--- config.mk ---
export PLATFORM = ihp-sg13g2
export DESIGN_NAME = led_fill_top
export DESIGN_NICKNAME = d
export VERILOG_FILES = /design/src/rtl/led_fill_top.sv
export SDC_FILE = /design/constraint.sdc
export NUM_CORES = 1
export LEC_CHECK = 0
export BUFFER_PORTS_ARGS = -buffer_cell sg13g2_buf_2
export CAP_MARGIN = 20
export CORE_MARGIN = 25
export CORE_UTILIZATION = 25
export DETAILED_ROUTE_END_ITERATION = 12
export HOLD_SLACK_MARGIN = 0.06
export PLACE_DENSITY_LB_ADDON = 0.2
export SLEW_MARGIN = 5
export SYNTH_ARGS = -nofsm -noshare
export SYNTH_HDL_FRONTEND = slang
export SYNTH_SLANG_ARGS = --single-unit
export TNS_END_PERCENT = 5
--- constraint.sdc ---
create_clock -name clk -period 0.98 [get_ports clk]
set_clock_uncertainty 0.05 [all_clocks]
set_input_delay 0.049 -clock clk [delete_from_list [all_inputs] [get_ports clk]]
set_output_delay 0.049 -clock clk [all_outputs]
set_load 0.05 [all_outputs]
--- src/rtl/led_fill_top.sv ---
// Bar-graph fill sequencer: after the first button press, one more LED lights per clock
// from bit 0 upward until all are lit, then holds until reset.
module led_fill_top #(
  parameter int unsigned WIDTH   = 16,
  parameter bit          ONE_HOT = 1'b0
) (
  input  logic             clk,
  input  logic             rst,
  input  logic             button,
  output logic [WIDTH-1:0] led
);

  logic start_q, start_d;
  logic advance;

  // The raw button joins the sticky flag so the press edge itself already advances.
  always_comb begin
    start_d = start_q | button;
    advance = start_q | button;
  end

  always_ff @(posedge clk or posedge rst) begin
    if (rst) begin
      start_q <= 1'b0;
    end else begin
      start_q <= start_d;
    end
  end

  if (ONE_HOT) begin : g_one_hot
    localparam logic [WIDTH:0] SumOne = {{WIDTH{1'b0}}, 1'b1};

    logic [WIDTH:0] sum_q, sum_d;

    // A set top bit means every LED is lit; the hot bit stops there.
    always_comb begin
      sum_d = sum_q;
      if (advance && !sum_q[WIDTH]) begin
        sum_d = sum_q << 1;
      end
    end

    always_ff @(posedge clk or posedge rst) begin
      if (rst) begin
        sum_q <= SumOne;
      end else begin
        sum_q <= sum_d;
      end
    end

    assign led = WIDTH'(sum_q - SumOne);
  end else begin : g_therm
    logic [WIDTH-1:0] therm_q, therm_d;

    // Shifting a 1 into an all-ones vector leaves it unchanged, which gives saturation.
    always_comb begin
      therm_d = therm_q;
      if (advance) begin
        therm_d = (therm_q << 1) | WIDTH'(1);
      end
    end

    always_ff @(posedge clk or posedge rst) begin
      if (rst) begin
        therm_q <= '0;
      end else begin
        therm_q <= therm_d;
      end
    end

    assign led = therm_q;
  end

endmodule

* Word-level counts from Yosys, hierarchy flattened
Index checks and enable logic that the tools add are counted.
Word-level totals: register bits after elaboration 17, bits of input ports 3, word-level logic and storage cells 3
Operators by class: bitwise logic cells 1
Operator list (number):
- $or 1x1->1 | 1

* Depth between registers and ports, before layout
Gate-level depths: netlist of the first run.
depth in word-level cells 1, gate-level depth with buffers 3, depth with buffers taken out 2

* Worst setup path before layout of the first run
Ideal clock, no wire load.
kind reg-to-reg, start register start_q, end register g_therm.therm_q[10], in the netlist led[10], setup time 0.124 ns, arrival 0.621 ns, path slack 0.185 ns, stages on the path, launching flop included 4, cells stage by stage dfrbpq_1 > nor2_2 > buf_8 > mux2_1
On the way: word-level cells in the longest chain between the ends 1
RTL lines:
- start: declaration | line 13 | logic start_q, start_d;
- start signal: assignment | line 26 | start_q <= start_d;
- $or 1x1->1 | line 19 | advance = start_q | button;
- end signal: assignment | line 67 | therm_q <= therm_d;
- end: declaration | line 53 | logic [WIDTH-1:0] therm_q, therm_d;
Every way passes these cells. A chain may end at the register's enable or synchronous reset.

* Worst setup path after layout of the first run
start register start_q, end register g_therm.therm_q[1], in the netlist led[1]
The elaborated chain is that of the path after synthesis.

==> flow_summary.toml, run 1 <==
[layout]
finalNonFillerCells = 67
drive_above_1_share_pct = 49.25
n_antenna_cell = 0
mostFrequentLayoutCell = "buf_2"
stdcell_area_um2 = 1437
syn_to_final_growth_pct = 22.60
layout.nets = 69
mostFrequentLayoutCells = "24 x buf_2, 17 x dfrbpq_1, 8 x mux2_1"
final_util_pct = 33.04

[setup_path]
crit_fanout = 7
r2r_cells = 3
cp_num_buf_inv = 1
cp.required_ns = 1.01
r2r_slack_ns = 0.15
r2r-start = "start_q"
cpLargestDelayFamily = "multiplexers"
critPathMaxStageDelay_ns = 0.19
crit_path_end_kind = "register"
crit_chain = "nor2_2 -> buf_2 -> mux2_2"
r2r_end = "led[1]"
critPathSlowestCell = "mux2_2"
critPathKind = "reg2reg"
cp-start-kind = "register"
arrival_ns = 0.86

[clock_network]
hold_buffers = 0
clk_latency_ns = 0.19
ctsResizeCount = 0
htree_levels = 2
cts_setup_buffers = 0
cts_max_path_buffers = 2
cts-root-buf = "buf_2"
cts_tree = "done"
clk_pin_slew_worst_paths_ns = 0.05
cts_buffers = 5
clkSinkCount = 17

[timing]
drv_slew = 0
hold-worst-slack_ns = 0.09663
rsz0062_at_grt = "no"
timing.final.crit_period_ns = 0.8318
drv_fanout = 0
relSlewSlack_pct = 91.83
finalCritPeriodShare_pct = 84.88
setup_viol = 0
setup_tns_ns = 0
finalHoldViolCount = 0
tightest_slew_ns = 0.2049
max_freq_mhz = 1202

[placed_design]
globalplace.congestion = 0.5012
portBuffers = 18
place_inst = 58
place_area_um2 = 1359
dp.final_hpwl_mm = 1.506

[run_status]
run_status = "completed"

[global_routing]
antenna_found_initial = 0
grt_max_degree = 9
grt_overflow = 0
grt_pass1_wl_mm = 2.836
grtUsageTotal_pct = 2.132
grt_pass1_vias = 400

[worst_hold_path]
min_from = "button"
whs_endpoint = "led[13]"
hold-path-cell-count = 3
hp-class = "in2reg"

[logic_synthesis]
syn_inst = 37
synth_nets = 40
netlist_area_um2 = 1172
ys_seq_area_share_pct = 71.05
avgSynthCellArea_um2 = 31.68
synth-seq-cells = 17
synth_cell_types = 7
yosys_warnings = 1

[floorplanning]
dieArea_um2 = 14040
pin_count = 19
core_um2 = 4349
start_util_pct = 26.95
die-width_um = 118.5
chipHeight_um = 118.5
taps = 0
num_rows = 17

[drt]
drt-total-wl_mm = 1.910
ant_nets = 0
first_pass_iters = 2
drcViolationCount = 0
dr_wl_metal3_um = 938
metal2_length_um = 972
via_per_inst = 5.194
dr_wl_metal4_um = 0
drtIter0Drc = 6
avgRoutedWirePerCell_um = 28.51
num_vias = 348

[pwr]
p_leak_nw = 189.0
ir_drop_v = 0.003610
p_per_area_nw_per_um2 = 774.1

[job]
cap_violations = 0
[through the flow]
| step | setup WS (ns) | total power (W) |
|---|---|---|
| 2_1_floorplan | 0.1850 | 0.0008506 |
| 3_3_place_gp | 0.1538 | 0.0008577 |
| 3_5_place_dp | 0.1481 | 0.0008577 |
| 4_1_cts | 0.1332 | 0.001120 |
| 5_1_grt | 0.07141 | 0.001150 |
| 6_report | 0.1482 | 0.001112 |
[cells by family after synthesis]
group | after synthesis | synth area share, %
AND/OR/NAND/NOR | 2 | 1.703
flip-flops | 17 | 71.05
buffers and inverters | 3 | 2.941
multiplexers | 15 | 24.30
[report_power, final]
| group | switching, W | internal, W | total (W) |
|---|---|---|---|
| logic | 0.00000985 | 0.00000552 | 0.0000154 |
| registers | 0.0000000000000000000210 | 0.000833 | 0.000833 |
| clock network | 0.000154 | 0.000110 | 0.000264 |
[synthesized netlist by cell type]
cell      count  area share, %
dfrbpq_1     17             71
inv_1         2           0.93
mux2_2        7             12
nand2b_1      1           0.77
buf_8         1            2.0
nor2_2        1           0.93
mux2_1        8             12
[flip-flops by register name (all words and copies together) (netlist names)]
register	flops
led	16
start_q	1
[per-layer routing]
| metal | up-vias | part of all wire (%) | track usage, % |
|---|---|---|---|
| Metal1 | 199 | - | - |
| Metal5 | - | 0 | 0 |
| Metal3 | 0 | 49 | 3.866 |
| Metal2 | 149 | 51 | 4.743 |
| Metal4 | 0 | 0 | 0 |
[worst max-delay path by stage]
stage               to    start  cells after the start  slack [ns]
2_1_floorplan  led[10]  start_q                      3        0.19
3_3_place_gp    led[1]  start_q                      3        0.15
3_5_place_dp    led[2]  start_q                      3        0.15
4_1_cts         led[2]  start_q                      3        0.13
5_1_grt         led[1]  start_q                      3        0.07
6_report        led[1]  start_q                      3        0.15
[tightest hold or removal path: stages]
cell    delay [ns]
buf_2         0.06
nor2_2        0.06
mux2_2        0.11
[final cells by class]
| type | instances | area (µm²) |
|---|---|---|
| fillers | 286 | 2912 |
| clock buffers | 5 | 45.36 |
| inverters | 2 | 10.89 |
| flip-flops and latches | 17 | 832.8 |
| clock inverters | 3 | 16.33 |
| multi-input cells | 17 | 304.8 |
| repair buffers | 23 | 226.8 |
No activity file was read; power rests on OpenSTA's default activity.
==> run 2, diff against run 1 <==
Clock period 0.98 ns to 0.8 ns, I/O delays scaled along.
==> run 2 against run 1 <==
Compared with the run above: flip-flop and latch count did not move; clock-buffer cell count did not move; core utilization rose by 0.083 points; sequential share of layout area fell by 0.15 points; clock power rose by 26%; non-clock buffer count rose by 1; register-to-register slack got worse by 0.08 ns; global-route usage fell by 0.058 points; power rose by 23%; worst hold slack got worse by 0.025 ns; maximum frequency rose by 13%; routed wire length fell by 0.84%; critical endpoint is now led[14]; largest cell class unchanged.
==> flow_summary.toml, run 2 (synthesis results as in run 1) <==
[timing]
relSlewSlack_pct = 95.23
rsz0062_at_grt = "no"
timing.final.crit_period_ns = 0.7332
max_freq_mhz = 1364
finalCritPeriodShare_pct = 91.65
setup_tns_ns = 0
finalHoldViolCount = 0
drv_slew = 0
tightest_slew_ns = 0.1196
drv_fanout = 0
setup_viol = 0

[setup_path]
cp.required_ns = 0.83
cp-start-kind = "register"
crit_path_end_kind = "register"
crit_chain = "nor2_2 -> buf_2 -> mux2_2"
critPathKind = "reg2reg"
arrival_ns = 0.76
critPathMaxStageDelay_ns = 0.19
critPathSlowestCell = "dfrbpq_1"
crit_fanout = 5

[pwr]
switching_share_pct = 15.29
p_per_area_nw_per_um2 = 952.8
p_int_w = 0.001163
ir_drop_v = 0.002300
p_sw_w = 0.0002098
clkPwrFrac_pct = 24.3
seq_power_share_pct = 74.3
power_frac_comb_pct = 1.5
p_leak_nw = 188.6

[layout]
mostFrequentLayoutCells = "27 x buf_2, 17 x dfrbpq_1, 8 x mux2_1"
mostFrequentLayoutCell = "buf_2"
syn_to_final_growth_pct = 22.91
n_fill_cell = 285
stdcell_area_um2 = 1441
layout.nets = 70
drive_above_1_share_pct = 52.94
largest_register_ffs = 16
n_antenna_cell = 0
finalNonFillerCells = 68
final_util_pct = 33.12
seq_area_um2 = 832.8
multi_input_area_um2 = 304.8

[drt]
first_pass_iters = 2
num_vias = 351
drtIter0Drc = 18
ant_nets = 0
via_per_inst = 5.162
drt-total-wl_mm = 1.894
drcViolationCount = 0
avgRoutedWirePerCell_um = 27.85

[global_routing]
grt_max_degree = 9
grtUsageTotal_pct = 2.074
grt_pass1_wl_mm = 2.757
grt_pass1_vias = 388
grt_overflow = 0
antenna_found_initial = 0

[placed_design]
place_inst = 59
place_area_um2 = 1355
globalplace.congestion = 0.5004
portBuffers = 18
dp.final_hpwl_mm = 1.505

[clock_network]
cts_tree = "done"
htree_levels = 2
cts_max_path_buffers = 2
cts_buffers = 5
clk_pin_slew_worst_paths_ns = 0.05
clkSinkCount = 17
clk_latency_ns = 0.19
cts-root-buf = "buf_2"

[worst_hold_path]
hp-class = "in2reg"

[floorplanning]
chipHeight_um = 118.5
dieArea_um2 = 14040
taps = 0
core_um2 = 4349
num_rows = 17
die-width_um = 118.5
pin_count = 19
start_util_pct = 26.95

[job]
cap_violations = 0

[run_status]
run_status = "completed"
-- run 2: cell types whose count changed in the layout (fill, tap and decap cells not counted), sizes merged --
cell / delta
buf: +1
-- run 2: final timing paths --
check / to / startpoint / cells past startpoint / slack (ns)
max: led[14] / start_q / 3 / 0.07
min: start_q / button / 4 / 0.07
max reg2reg: led[14] / start_q / 3 / 0.07
min reg2reg: led[0] / led[0] / 1 / 0.25
max in group asynchronous: led[14] / rst / 4 / 0.11
min in group asynchronous: led[7] / rst / 3 / 0.40
-- run 2: cell type report --
| type | instances | share of cell area (%) |
|---|---|---|
| multi-input combinational | 17 | 21.16 |
| sequential | 17 | 57.81 |
| clock buffer | 5 | 3.149 |
| timing repair buffer | 24 | 16.00 |
| inverter | 2 | 0.7557 |
| clock inverter | 3 | 1.134 |
-- run 2: per-stage QoR --
| stage | power, W | setup WS (ns) | hold slack, ns |
|---|---|---|---|
| global placement | 0.001052 | 0.05530 | 0.2222 |
| finish | 0.001373 | 0.06681 | 0.07141 |
| CTS | 0.001381 | 0.02658 | 0.1075 |
| detailed placement | 0.001052 | 0.04497 | 0.2254 |
| global route | 0.001419 | 0.01704 | 0.07392 |
| floorplan | 0.001042 | 0.005038 | 0.2263 |
-- run 2: power by group through the flow --
stage / combinational, W / sequential [W] / clock (W)
3_5_place_dp: 0.0000179 / 0.00103 / 0
6_report: 0.0000200 / 0.00102 / 0.000333
5_1_grt: 0.0000226 / 0.00102 / 0.000379
3_3_place_gp: 0.0000181 / 0.00103 / 0
4_1_cts: 0.0000208 / 0.00102 / 0.000342
2_1_floorplan: 0.00000804 / 0.00103 / 0
-- run 2: metal layers --
metal / GRT usage, % / vias to the layer above / wire, µm
Metal1: - / 202 / -
Metal3: 3.763 / 0 / 951
Metal4: 0 / 0 / 0
Metal5: 0 / - / 0
Metal2: 4.609 / 149 / 943
-- run 2: repair_timing --
item	4_1_cts	5_1_grt
endpoints found under the setup margin	0	8
hold endpoints to repair	1	0
hold buffers	1	0
setup buffers	0	0
resized for setup	0	2
-- run 2: critical path, delay by kind of cell, from the launching register on --
family / cells / cell delay [ns]
buffers and inverters: 1 / 0.12
and+or+nand+nor: 1 / 0.07
DFF: 1 / 0.19
muxes: 1 / 0.19
==> run 3, diff against run 2 <==
Clock period 0.8 ns to 0.9 ns, I/O delays scaled along.
==> run 3 against run 2 <==
Compared with the run above: clock power fell by 16%; routed wire length shrank 1.9%; first-iteration DRC count shrank 28%; final cell count is the same; flip-flop and latch count stayed put; non-clock buffer count unchanged; combinational power is 18% lower; global-route usage decreased by 0.10 points.
==> flow_summary.toml, run 3 (synthesis results as in run 1) <==
[layout]
largest_register_ffs = 16
n_antenna_cell = 0
mostFrequentLayoutCell = "buf_2"
n_fill_cell = 286
syn_to_final_growth_pct = 21.98
drive_above_1_share_pct = 48.53
layout.nets = 70
mostFrequentLayoutCells = "25 x buf_2, 17 x dfrbpq_1, 8 x mux2_1"

[clock_network]
clk_latency_ns = 0.18
clkSinkCount = 17
clk_pin_slew_worst_paths_ns = 0.05
cts-root-buf = "buf_2"
htree_levels = 2
ctsResizeCount = 0
cts_max_path_buffers = 2
cts_buffers = 5
cts_tree = "done"

[timing]
max_freq_mhz = 1261
finalHoldViolCount = 0
drv_slew = 0
timing.final.crit_period_ns = 0.7933
drv_fanout = 0
finalCritPeriodShare_pct = 88.14
relSlewSlack_pct = 91.39
hold-worst-slack_ns = 0.1141
tightest_slew_ns = 0.2158
rsz0062_at_grt = "no"
setup_viol = 0
setup_tns_ns = 0

[setup_path]
crit_chain = "dlygate4sd3_1 -> buf_2 -> inv_1 -> buf_1"
critPathMaxStageDelay_ns = 0.36
arrival_ns = 0.74
crit_path_end_kind = "async pin"
critPathSlowestCell = "dlygate4sd3_1"
cp-start-kind = "input port"
critPathKind = "in2async"
crit_fanout = 8
cp.required_ns = 0.85

[drt]
via_per_inst = 5.044
drt-total-wl_mm = 1.858
first_pass_iters = 2
metal2_length_um = 920
ant_nets = 0
avgRoutedWirePerCell_um = 27.32
drcViolationCount = 0
num_vias = 343
dr_wl_metal4_um = 0
drtIter0Drc = 13
dr_wl_metal3_um = 938

[run_status]
run_status = "completed"

[floorplanning]
dieArea_um2 = 14040
pin_count = 19
start_util_pct = 26.95
taps = 0
core_um2 = 4349
die-width_um = 118.5
num_rows = 17
chipHeight_um = 118.5

[global_routing]
grt_overflow = 0
grt_pass1_vias = 390
grtUsageTotal_pct = 1.972
grt_max_degree = 9
grt_pass1_wl_mm = 2.700
antenna_found_initial = 0

[pwr]
ir_drop_v = 0.003109
p_leak_nw = 189.3
p_per_area_nw_per_um2 = 841.2

[placed_design]
dp.final_hpwl_mm = 1.490
portBuffers = 18
globalplace.congestion = 0.4984

[worst_hold_path]
hp-class = "in2reg"

[job]
cap_violations = 0
-- run 3: worst max-delay path: cells and delay by family --
kind,cells,cell delay (ns)
buf+inv,4,0.69
-- run 3: report_power, final --
group	switching (W)	internal, W	total [W]
logic	0.0000104	0.00000600	0.0000164
registers	0.0000000000000000000228	0.000907	0.000907
clock network	0.000159	0.000120	0.000279
-- run 3: path summary, 6_finish.rpt --
check | to | startpoint | cells after the start | slack, ns
hold reg to reg | led[0] | led[0] | 1 | 0.25
hold / removal | start_q | button | 4 | 0.11
setup / recovery | led[13] | rst | 4 | 0.11
min in group asynchronous | led[4] | rst | 3 | 0.41
setup reg to reg | led[12] | start_q | 3 | 0.15
max in group clk | led[12] | start_q | 3 | 0.15
-- run 3: area by class of cell --
type	instances	area, µm²	share of cell area, %
inverters	2	10.89	0.7614
flip-flops and latches	17	832.8	58.25
clock inverters	3	16.33	1.142
repair buffers	24	219.5	15.36
clock buffers	5	45.36	3.173
multi-input cells	17	304.8	21.32
-- run 3: per-stage QoR --
step	setup slack, ns	instance area, µm²	power [W]	instances	utilization (%)
floorplan	0.1050	1172	0.0009262	37	-
global placement	0.1581	1352	0.0009341	59	31.08
detailed placement	0.1513	1352	0.0009335	59	31.08
CTS	0.1007	1430	0.001217	68	32.87
global route	0.04996	1430	0.001242	68	32.87
finish	0.1067	1430	0.001203	68	32.87
-- run 3: metal layers --
metal | vias up | track usage (%) | part of all wire (%)
Metal5 | - | 0 | 0
Metal4 | 0 | 0 | 0
Metal3 | 0 | 3.584 | 50
Metal2 | 143 | 4.375 | 50
Metal1 | 200 | - | -
-- run 3: timing repair --
action                    CTS  global route
setup buffers               0             0
hold endpoints to repair    1             0
hold buffers                1             0
